$ cat config.mk
export PLATFORM = asap7
export DESIGN_NAME = seq_multiplier
export DESIGN_NICKNAME = d
export VERILOG_FILES = /design/src/rtl/seq_multiplier.sv
export SDC_FILE = /design/constraint.sdc
export NUM_CORES = 1
export LEC_CHECK = 0
export BUFFER_PORTS_ARGS = -buffer_cell BUFx2_ASAP7_75t_R
export CORE_MARGIN = 3
export CORE_UTILIZATION = 50
export CORNER = TC
export CTS_CLUSTER_DIAMETER = 25
export CTS_CLUSTER_SIZE = 28
export DETAILED_ROUTE_END_ITERATION = 12
export PLACE_DENSITY = 0.71
export SYNTH_ARGS = -nofsm -noshare
export SYNTH_HDL_FRONTEND = slang
export SYNTH_SLANG_ARGS = --single-unit
export TNS_END_PERCENT = 20
$ cat constraint.sdc
# times in ps, capacitances in fF
create_clock -name clk -period 490 [get_ports clk]
set_input_delay 49 -clock clk [delete_from_list [all_inputs] [get_ports clk]]
set_output_delay 49 -clock clk [all_outputs]
set_load 2 [all_outputs]
$ cat src/rtl/seq_multiplier.sv
// Sequential add-shift multiplier over an {X,A,B} register, one step per cycle.
// Signed mode subtracts the multiplicand on the last step (two's-complement weight of b's MSB).
module seq_multiplier #(
    parameter int WIDTH = 8
) (
    input  logic                 clk,
    input  logic                 reset,
    input  logic                 start,
    input  logic                 is_signed,
    input  logic [WIDTH-1:0]     a_in,
    input  logic [WIDTH-1:0]     b_in,
    output logic                 busy,
    output logic                 done,
    output logic [2*WIDTH-1:0]   product,
    output logic                 x
);
    localparam int CW = $clog2(WIDTH + 1);

    typedef enum logic [1:0] {IDLE, RUN, DONE} state_t;

    state_t             state, state_nx;
    logic               x_r, mode_r;
    logic [WIDTH-1:0]   a_r, b_r, s_r;
    logic [CW-1:0]      cnt;
    logic [2*WIDTH-1:0] product_r;

    logic [WIDTH:0]     ext_a, ext_s, sum;
    logic [WIDTH-1:0]   a_t, a_nx, b_nx;
    logic               x_t, x_nx, last;

    always_comb begin
        ext_a = mode_r ? {a_r[WIDTH-1], a_r} : {1'b0, a_r};
        ext_s = mode_r ? {s_r[WIDTH-1], s_r} : {1'b0, s_r};
        last  = (cnt == CW'(WIDTH - 1));
        if (mode_r && last)
            sum = ext_a + ~ext_s + (WIDTH+1)'(1);
        else
            sum = ext_a + ext_s;
        x_t  = b_r[0] ? sum[WIDTH] : x_r;
        a_t  = b_r[0] ? sum[WIDTH-1:0] : a_r;
        // Unsigned mode pulls the carry into A and refills X with zero.
        x_nx = mode_r ? x_t : 1'b0;
        a_nx = {x_t, a_t[WIDTH-1:1]};
        b_nx = {a_t[0], b_r[WIDTH-1:1]};
    end

    always_comb begin
        state_nx = state;
        case (state)
            IDLE:    if (start) state_nx = RUN;
            RUN:     if (last)  state_nx = DONE;
            DONE:    state_nx = IDLE;
            default: state_nx = IDLE;
        endcase
    end

    always_ff @(posedge clk or negedge reset) begin
        if (!reset) begin
            state     <= IDLE;
            x_r       <= 1'b0;
            a_r       <= '0;
            b_r       <= '0;
            s_r       <= '0;
            mode_r    <= 1'b0;
            cnt       <= '0;
            product_r <= '0;
        end else begin
            state <= state_nx;
            case (state)
                IDLE: if (start) begin
                    s_r    <= a_in;
                    b_r    <= b_in;
                    a_r    <= '0;
                    x_r    <= 1'b0;
                    mode_r <= is_signed;
                    cnt    <= '0;
                end
                RUN: begin
                    x_r <= x_nx;
                    a_r <= a_nx;
                    b_r <= b_nx;
                    cnt <= cnt + CW'(1);
                    if (last) product_r <= {a_nx, b_nx};
                end
                default: ;
            endcase
        end
    end

    assign busy    = (state != IDLE);
    assign done    = (state == DONE);
    assign product = product_r;
    assign x       = x_r;
endmodule

==> reports/qor.csv, run 1 <==
metric,value,unit
outcome,finished clean,
CORE AREA,86.3,sq um
Final setup viols,0,
yosys warns,1,
worst min-delay path class,primary input to asynchronous set/reset pin,
hpwl dp,667,microns
multi-input logic area,22.2,sq um
via count of the routed design,3099,
largest net degree at the start of global routing,49,
final core utilization,59.1,%
Slew @ Worst Pin,221,ps
initial detailed-routing violation count,67,
min Tclk post-route,427,ps
first-pass GRT wire length,1440,microns
RR Startpoint,s_r[1],
post-synthesis register bit count,48,
Startpoint Class,register,
pre-CTS setup slack,69.0,ps
final instance area,51.0,sq um
crit path capture type,register,
antenna diode count,0,
FP Rows,34,
WL/cell,1.90,microns
GRT Total Usage,4.54,%
post-route ant nets,0,
first drt pass iteration count,4,
Max Clock Skew,7.19,ps
Post-Syn Area,44.4,sq um
Max-cap violations,0,
final hold violations,0,
Power Density,16800,nW/um^2
origin of the worst setup path,s_r[1],
Routed WL,894,microns
post-synthesis sequential area ratio,40.9,%
FF+latch area,18.2,sq um
Setup CP Type,register to register,
M4 routed WL,79,microns
Syn Area/Cell,0.140,sq um
Gate Count Post-Synth,317,
area grow syn2layout,14.8,%
Synth area leader,DFFASRHQNx1,
DR vias/cell,6.59,
# fillers,502,
CTS tree,done,
clock root cell,BUFx2,
Synth top area share,40.9,%
vias in the first global route,2861,
die area,238,sq um
WL M2,332,microns
top sig layer,M5,
worst endpoint required time,530,ps
"Cell Area, Placed",49.5,sq um
M3 WL,431,microns
grt ovf,0,
clock latency on the worst-skew pair,60,ps
max_slew headroom,31.0,%
Clock transition at path regs,50,ps
initial core utilization,51.5,%
VDD IR max,4.09,mV
# port buffers,38,
die width,15.4,microns
Tcrit/Tclk final,87.2,%
Placer Congestion,0.530,
total I/O pin count,39,
Nets,425,
Max Freq,2340,MHz
CTS Buffer Depth,2,
"Arr. time, crit path",467,ps
RSZ-0062 raised after global routing,no,
unique cell type count in the Yosys netlist,39,
TritonCTS Buffers,5,
CTS H-tree depth,2,
height of the die,15.4,microns
Worst Path Max Fanout,3,
CTS sink cnt,48,
share of cells above drive strength 1,33.6,%
Final WS setup,62.8,ps
ranking of synthesized cells by area,"DFFASRHQNx1 (41%), AO21x1 (5.3%), NAND2x1 (5.1%)",
total negative slack,0,ps
post-CTS sizing,0,
Slew Limit Fails,0,
P_leak,31.5,nW
drt drc,0,
## kinds of logic after synthesis
group | synth area share [%]
AO/OA/AOI/OAI | 24.3
XOR/XNOR | 4.10
adder cells (fa/ha/maj) | 4.49
buffers and inverters | 8.89
flip-flops | 40.9
other | 0.0984
AND/OR/NAND/NOR | 17.1
## flip-flops by register name, indices dropped and copies added (netlist names)
name,count
mode_r,1
state,2
cnt,4
product,16
b_r,8
s_r,8
a_r,8
x,1
## what timing repair did
| item | CTS | global route |
|---|---|---|
| setup buffers | 0 | 0 |
| setup endpoints to repair | 0 | 0 |
| hold endpoints to repair | 3 | 6 |
| hold buffers | 3 | 6 |
## cells in the final DEF, fill, tap and decap left out
cell type     Yosys  routed
NOR2x1           14      14
AO22x1            5       5
OR4x2             1       1
OA211x2          18      18
INVx3             0       2
XOR2x2            1       1
MAJx2             9       9
NOR3x1            1       1
OAI21x1           5       5
AND2x2           17      17
AO221x1           2       2
AND3x1            6       6
INVx1            43      43
NAND2x1          26      26
AO21x1           27      27
AO32x2            1       1
NAND3x1           1       1
DFFASRHQNx1      48      48
OR3x1             8       8
AOI21x1          12      12
AO32x1            4       4
OR4x1             1       1
XNOR2x1           4       4
OA22x2            1       1
TIEHIx1           1      48
OA21x2           13      13
BUFx2            10      52
AO211x2           1       1
BUFx3             3       4
AND4x1            1       1
OAI22x1           3       3
OR5x1             2       2
XNOR2x2           6       6
OA221x2           1       1
AOI211x1          2       2
OR2x2             6       6
AO21x2            1       1
FAx1              4       4
CKINVDCx5p33      0       1
## final cells by class
type | instances | area share, %
Clock buffer | 5 | 0.714
Clock inverter | 3 | 0.915
Inverter | 43 | 3.69
Multi-Input combinational cell | 204 | 43.6
Sequential cell | 48 | 35.7
Tap cell | 68 | 3.89
Tie cell | 48 | 4.12
Timing Repair Buffer | 51 | 7.40
## routing by layer
metal | vias to the layer above | track usage (%)
M1 | 1172 | -
M2 | 1735 | 9.78
M3 | 153 | 8.95
M4 | 39 | 1.44
M5 | 0 | 1.86
M6 | 0 | 0
M7 | - | 0
## path summary, 6_finish.rpt
path	endpoint	slack, ps	depth (start not counted)
hold / removal	product[2]	17	1
min in group clk	s_r[2]	18	3
setup / recovery	a_r[6]	63	11
hold reg to reg	product[7]	54	1
max in group asynchronous	s_r[2]	419	1
setup reg to reg	a_r[6]	63	11
## power breakdown
group | internal, mW | total, mW | switching, mW
logic | 0.278 | 0.533 | 0.255
clock network | 0.0139 | 0.0550 | 0.0411
registers | 0.198 | 0.270 | 0.0714
## worst max-delay path: stages, from the launching register on
cell         delay (ps)
DFFASRHQNx1          84
INVx1                25
FAx1                 30
INVx1                21
FAx1                 26
MAJx2                37
OA221x2              35
OR5x1                47
OA21x2               19
OA211x2              38
XNOR2x1              27
OAI22x1              19
## through the flow
stage               power, mW  instances  hold WS, ps
CTS                     0.861        464        0.225
global placement        0.802        453         56.4
finish                  0.857        470         17.0
floorplan               0.755        364         27.8
detailed placement      0.808        453         57.0
global route            0.897        470         14.0
## cell usage after synthesis, drive strengths merged
cell / instances
FA: 4
INV: 43
AOI211: 2
AND4: 1
AND3: 6
OAI21: 5
OR4: 2
AO22: 5
XOR2: 1
BUF: 21
NAND3: 1
AO21: 28
OR5: 2
OA22: 1
AO211: 1
DFFASRHQN: 48
AO221: 2
OA211: 18
XNOR2: 10
OR2: 6
MAJ: 9
AO32: 5
OAI22: 3
AOI21: 12
OR3: 8
NOR2: 14
NOR3: 1
OA221: 1
TIEHI: 1
AND2: 17
OA21: 13
NAND2: 26
Power figures use the tool's default switching activity.
==> run 2, diff against run 1 <==
--- a/config.mk
+++ b/config.mk
@@ -7,12 +7,12 @@
 export LEC_CHECK = 0
 export BUFFER_PORTS_ARGS = -buffer_cell BUFx2_ASAP7_75t_R
 export CORE_MARGIN = 3
-export CORE_UTILIZATION = 50
+export CORE_UTILIZATION = 55
 export CORNER = TC
 export CTS_CLUSTER_DIAMETER = 25
 export CTS_CLUSTER_SIZE = 28
 export DETAILED_ROUTE_END_ITERATION = 12
-export PLACE_DENSITY = 0.71
+export PLACE_DENSITY = 0.77
 export SYNTH_ARGS = -nofsm -noshare
 export SYNTH_HDL_FRONTEND = slang
 export SYNTH_SLANG_ARGS = --single-unit
==> run 2 against run 1 <==
Via count is 0.97% lower. Cell count is 1.5% lower. Flip-flop and latch count stayed put. Critical path type unchanged.
==> reports/qor.csv, run 2 (synthesized netlist as in run 1, its figures left out) <==
metric,value,unit,change
M4 Use GR,1.80,%,was 1.44%
R2R depth,11,,unchanged
Worst Path Max Fanout,3,,unchanged
Max-cap violations,0,,unchanged
share of cells above drive strength 1,33.1,%,was 33.6%
VDD IR max,3.55,mV,was 4.09 mV
Tcrit/Tclk final,87.9,%,was 87.2%
worst-path cell chain,INVx1 -> FAx1 -> INVx1 -> FAx1 -> MAJx2 -> OA221x2 -> OR5x1 -> OA21x2 -> OA211x2 -> XNOR2x1 -> OAI22x1,,unchanged
Clock transition at path regs,44,ps,was 50 ps
min Tclk post-route,431,ps,was 427 ps
initial core utilization,57.4,%,was 51.5%
post-route ant nets,0,,unchanged
first drt pass iteration count,3,,was 4
antenna diode count,0,,unchanged
CTS tree,done,,unchanged
"Arr. time, crit path",470,ps,was 467 ps
grt ovf,0,,unchanged
max_slew headroom,33.6,%,was 31.0%
largest net degree at the start of global routing,49,,unchanged
Tot Pwr,861,uW,was 857 uW
Slew @ Worst Pin,213,ps,was 221 ps
Hold Path Stages,2,,
DR vias/cell,6.63,,was 6.59
TritonCTS Buffers,5,,unchanged
Setup CP Type,register to register,,unchanged
CTS sink cnt,48,,unchanged
number of flip-flops in the largest register,16,,unchanged
"commonest non-fill, non-tap cells in the layout","BUFx2 (49), DFFASRHQNx1 (48), TIEHIx1 (48)",,"was BUFx2 (52), DFFASRHQNx1 (48), TIEHIx1 (48)"
GRT Total Usage,4.74,%,was 4.54%
Finished Layout Cells,463,,was 470
Placer Congestion,0.565,,was 0.530
CORE AREA,77.4,sq um,was 86.3 sq um
hpwl dp,649,microns,was 667 microns
die width,15.0,microns,was 15.4 microns
origin of the worst setup path,s_r[1],,unchanged
die area,225,sq um,was 238 sq um
Nets,422,,was 425
busiest grt layer,M2,,unchanged
Final setup viols,0,,unchanged
WL/cell,1.90,microns,about the same
Power Density,17000,nW/um^2,"was 16,800 nW/um^2"
clock root cell,BUFx2,,unchanged
M2 GRT Util,10.2,%,was 9.78%
CTS Buffer Depth,2,,unchanged
outcome,finished clean,,unchanged
reg2reg end,a_r[6],,unchanged
crit path capture type,register,,unchanged
hold path startpoint,a_in[7],,
worst min-delay path class,primary input to register,,was primary input to asynchronous set/reset pin
"most common cell after layout, fill and taps aside",BUFx2,,unchanged
Max Freq,2320,MHz,was 2340 MHz
vias in the first global route,2801,,"was 2,861"
worst endpoint required time,529,ps,was 530 ps
RR Startpoint,s_r[1],,unchanged
DP Cell Count,449,,was 453
Max Clock Skew,6.92,ps,was 7.19 ps
final hold violations,0,,unchanged
CP max stage cell,DFFASRHQNx1,,unchanged
FP Rows,32,,was 34
total negative slack,0,ps,unchanged
setup bufs post-CTS,0,,unchanged
# port buffers,38,,unchanged
FF+latch area,18.2,sq um,unchanged
Routed WL,880,microns,was 894 microns
P_leak,31.5,nW,about the same
height of the die,15.0,microns,was 15.4 microns
multi-input logic area,22.2,sq um,unchanged
"Cell Area, Placed",49.4,sq um,was 49.5 sq um
Hold Crit Endpoint,s_r[7],,
"setup slack, reg-to-reg",59,ps,was 63 ps
area grow syn2layout,13.8,%,was 14.8%
initial detailed-routing violation count,90,,was 67
via count of the routed design,3069,,"was 3,099"
# fillers,430,,was 502
total I/O pin count,39,,unchanged
Slew Limit Fails,0,,unchanged
final instance area,50.6,sq um,was 51.0 sq um
Startpoint Class,register,,unchanged
pre-CTS setup slack,66.1,ps,was 69.0 ps
GRT M3 Usage,9.11,%,was 8.95%
Final WS setup,59.4,ps,was 62.8 ps
first-pass GRT wire length,1400,microns,was 1440 microns
CTS H-tree depth,2,,unchanged
clock latency on the worst-skew pair,59,ps,was 60 ps
max incr delay on CP,83,ps,was 84 ps
RSZ-0062 raised after global routing,no,,unchanged
drt drc,0,,unchanged
-- run 2: cell count changes in the layout (fill, tap and decap cells not counted) --
cell,change
INVx5,+1
BUFx2,-3
INVx3,-1
CKINVDCx5p33,-1
BUFx8,+1
-- run 2: metal layers --
metal / share of wire (%) / wire length [microns]
M7: 0 / 0
M6: 0 / 0
M5: 5.8 / 51
M4: 11 / 99
M3: 47 / 416
M2: 36 / 313
-- run 2: timing repair --
item                                   CTS  global route
endpoints found under the hold margin    0             6
hold buffers                             0             6
resized for setup                        0             0
-- run 2: worst max path at each step --
stage	endpoint	slack [ps]	cells past startpoint
floorplan	a_r[6]	80	11
global placement	a_r[6]	74	11
detailed placement	a_r[6]	66	11
CTS	a_r[6]	59	11
global route	a_r[6]	44	11
finish	a_r[6]	59	11
-- run 2: power by group --
group          total (mW)  internal [mW]  leakage (nW)  switching, mW
registers           0.271          0.198          8.31         0.0722
logic               0.532          0.277          22.4          0.255
clock network      0.0586         0.0195         0.784         0.0391
-- run 2: layout make-up --
| type | count | share of cell area [%] |
|---|---|---|
| Multi-Input combinational cell | 204 | 44.0 |
| Sequential cell | 48 | 36.0 |
| Timing Repair Buffer | 48 | 7.04 |
| Tie cell | 48 | 4.15 |
| Inverter | 43 | 3.72 |
| Tap cell | 64 | 3.69 |
| Clock buffer | 6 | 1.07 |
| Clock inverter | 2 | 0.346 |
-- run 2: through the flow --
step | utilization (%) | hold WS, ps
2_1_floorplan | - | 27.8
4_1_cts | 64.7 | 0.834
3_3_place_gp | 63.8 | 56.5
3_5_place_dp | 63.8 | 57.6
5_1_grt | 65.3 | 0.00185
6_report | 65.3 | 3.25
-- run 2: worst max-delay path, delay by kind of cell (launching register included) --
kind                     cells  cell delay [ps]
AND/OR/NAND/NOR              1               47
XOR/XNOR                     1               27
adder cells (fa/ha/maj)      3               95
buffers and inverters        2               48
AO/OA/AOI/OAI                4              111
flip-flops                   1               83
==> run 3, diff against run 2 <==
--- a/config.mk
+++ b/config.mk
@@ -5,7 +5,10 @@
 export SDC_FILE = /design/constraint.sdc
 export NUM_CORES = 1
 export LEC_CHECK = 0
+export ABC_CLOCK_PERIOD_IN_PS = 490
 export BUFFER_PORTS_ARGS = -buffer_cell BUFx2_ASAP7_75t_R
+export CAP_MARGIN = 5
+export CORE_ASPECT_RATIO = 0.9
 export CORE_MARGIN = 3
 export CORE_UTILIZATION = 55
 export CORNER = TC
==> run 3 against run 2 <==
Power up 0.39%. Hold slack worse by 0.27 ps. Sequential share of layout area up 0.46 points. Non-clock buffer count down 7. Clock-buffer cell count unchanged. Sequential power about the same. Critical endpoint unchanged. Largest power group unchanged.
==> reports/qor.csv, run 3 (synthesized netlist as in run 1, its figures left out) <==
metric,value,unit,change
outcome,finished clean,,unchanged
first-pass GRT wire length,1420,microns,was 1400 microns
"setup slack, reg-to-reg",59,ps,about the same
FP Rows,30,,was 32
Placer Congestion,0.559,,was 0.565
post-route ant nets,0,,unchanged
min Tclk post-route,431,ps,about the same
Clock transition at path regs,44,ps,about the same
Slew Limit Fails,0,,unchanged
CTS sink cnt,48,,unchanged
reg2reg end,a_r[6],,unchanged
R2R depth,11,,unchanged
"Arr. time, crit path",470,ps,about the same
setup bufs post-CTS,0,,unchanged
share of cells above drive strength 1,31.9,%,was 33.1%
final core utilization,65.2,%,was 65.3%
initial detailed-routing violation count,70,,was 90
RSZ-0062 raised after global routing,no,,unchanged
"Cell Area, Placed",49.2,sq um,was 49.4 sq um
Max-cap violations,0,,unchanged
Tcrit/Tclk final,88.1,%,was 87.9%
worst endpoint required time,528,ps,was 529 ps
Nets,415,,was 422
GRT Total Usage,4.82,%,was 4.74%
drt drc,0,,unchanged
CORE AREA,76.5,sq um,was 77.4 sq um
via count of the routed design,3103,,"was 3,069"
worst min-delay path class,primary input to register,,unchanged
Hold Buf Count CTS,0,,unchanged
final hold violations,0,,unchanged
Hold Crit Endpoint,s_r[4],,was s_r[7]
total negative slack,0,ps,unchanged
hpwl dp,687,microns,was 649 microns
crit path capture type,register,,unchanged
P_leak,30.9,nW,was 31.5 nW
Startpoint Class,register,,unchanged
CTS tree,done,,unchanged
hold path startpoint,a_in[4],,was a_in[7]
Hold Path Stages,2,,unchanged
max_slew headroom,32.4,%,was 33.6%
WL/cell,1.99,microns,was 1.90 microns
area grow syn2layout,12.3,%,was 13.8%
antenna diode count,0,,unchanged
clock latency on the worst-skew pair,60,ps,was 59 ps
final instance area,49.9,sq um,was 50.6 sq um
die width,15.5,microns,was 15.0 microns
Slew @ Worst Pin,216,ps,was 213 ps
grt ovf,0,,unchanged
# port buffers,38,,unchanged
CTS H-tree depth,2,,unchanged
Final setup viols,0,,unchanged
TritonCTS Buffers,5,,unchanged
initial core utilization,58.1,%,was 57.4%
clock root cell,BUFx2,,unchanged
CTS Buffer Depth,2,,unchanged
Worst Hold Slack,2.98,ps,was 3.25 ps
"commonest non-fill, non-tap cells in the layout","DFFASRHQNx1 (48), TIEHIx1 (48), INVx1 (43), BUFx2 (43), AO21x1 (27)",,"was BUFx2 (49), DFFASRHQNx1 (48), TIEHIx1 (48)"
Routed WL,898,microns,was 880 microns
number of flip-flops in the largest register,16,,unchanged
Max Clock Skew,7.77,ps,was 6.92 ps
vias in the first global route,2883,,"was 2,801"
DR vias/cell,6.87,,was 6.63
Max Freq,2320,MHz,about the same
total I/O pin count,39,,unchanged
largest net degree at the start of global routing,49,,unchanged
Worst Path Max Fanout,3,,unchanged
VDD IR max,4.74,mV,was 3.55 mV
Power Density,17300,nW/um^2,"was 17,000 nW/um^2"
post-CTS sizing,0,,unchanged
Setup CP Type,register to register,,unchanged
die area,225,sq um,about the same
first drt pass iteration count,4,,was 3
RR Startpoint,s_r[1],,unchanged
height of the die,14.5,microns,was 15.0 microns
-- run 3: how the worst max path moves through the flow --
stage	depth (start not counted)	from	end
after floorplan	11	s_r[1]	a_r[6]
after global placement	11	s_r[1]	a_r[6]
after detailed placement	11	s_r[1]	a_r[6]
after CTS	11	s_r[1]	a_r[6]
after global routing	11	s_r[1]	a_r[6]
final	11	s_r[1]	a_r[6]
-- run 3: layout make-up --
cell class	instances	area [sq um]
fill	428	26.6
multi-input combinational	204	22.2
sequential	48	18.2
timing repair buffer	41	3.03
tie	48	2.10
inverter	43	1.88
tap	60	1.75
clock buffer	6	0.539
clock inverter	2	0.175
-- run 3: stage by stage --
stage	std cells	total power [mW]	setup slack, ps
3_3_place_gp	444	0.801	72.8
6_report	452	0.864	58.5
3_5_place_dp	444	0.810	66.2
5_1_grt	452	0.900	44.4
2_1_floorplan	364	0.755	79.6
4_1_cts	452	0.865	59.2
-- run 3: where the power goes --
group	internal [mW]	switching [mW]	leakage, nW	total [mW]
Combinational	0.276	0.257	21.8	0.533
Sequential	0.198	0.0744	8.31	0.273
Clock	0.0195	0.0387	0.784	0.0582
Total	0.494	0.370	30.9	0.864
-- run 3: routing by layer --
| layer | global-route usage [%] | share of wire [%] | wire, microns | up-vias |
|---|---|---|---|---|
| M1 | - | - | - | 1151 |
| M2 | 10.2 | 35 | 316 | 1742 |
| M3 | 9.50 | 49 | 437 | 169 |
| M4 | 1.51 | 9.4 | 84 | 41 |
| M5 | 2.17 | 6.6 | 59 | 0 |
| M6 | 0 | 0 | 0 | 0 |
| M7 | 0 | 0 | 0 | - |
-- run 3: critical path, stage by stage, from the launching register on --
cell and delay [ps]:
DFFASRHQNx1 83, INVx1 26, FAx1 31, INVx1 22, FAx1 26, MAJx2 38
OA221x2 35, OR5x1 46, OA21x2 19, OA211x2 38, XNOR2x1 27, OAI22x1 19
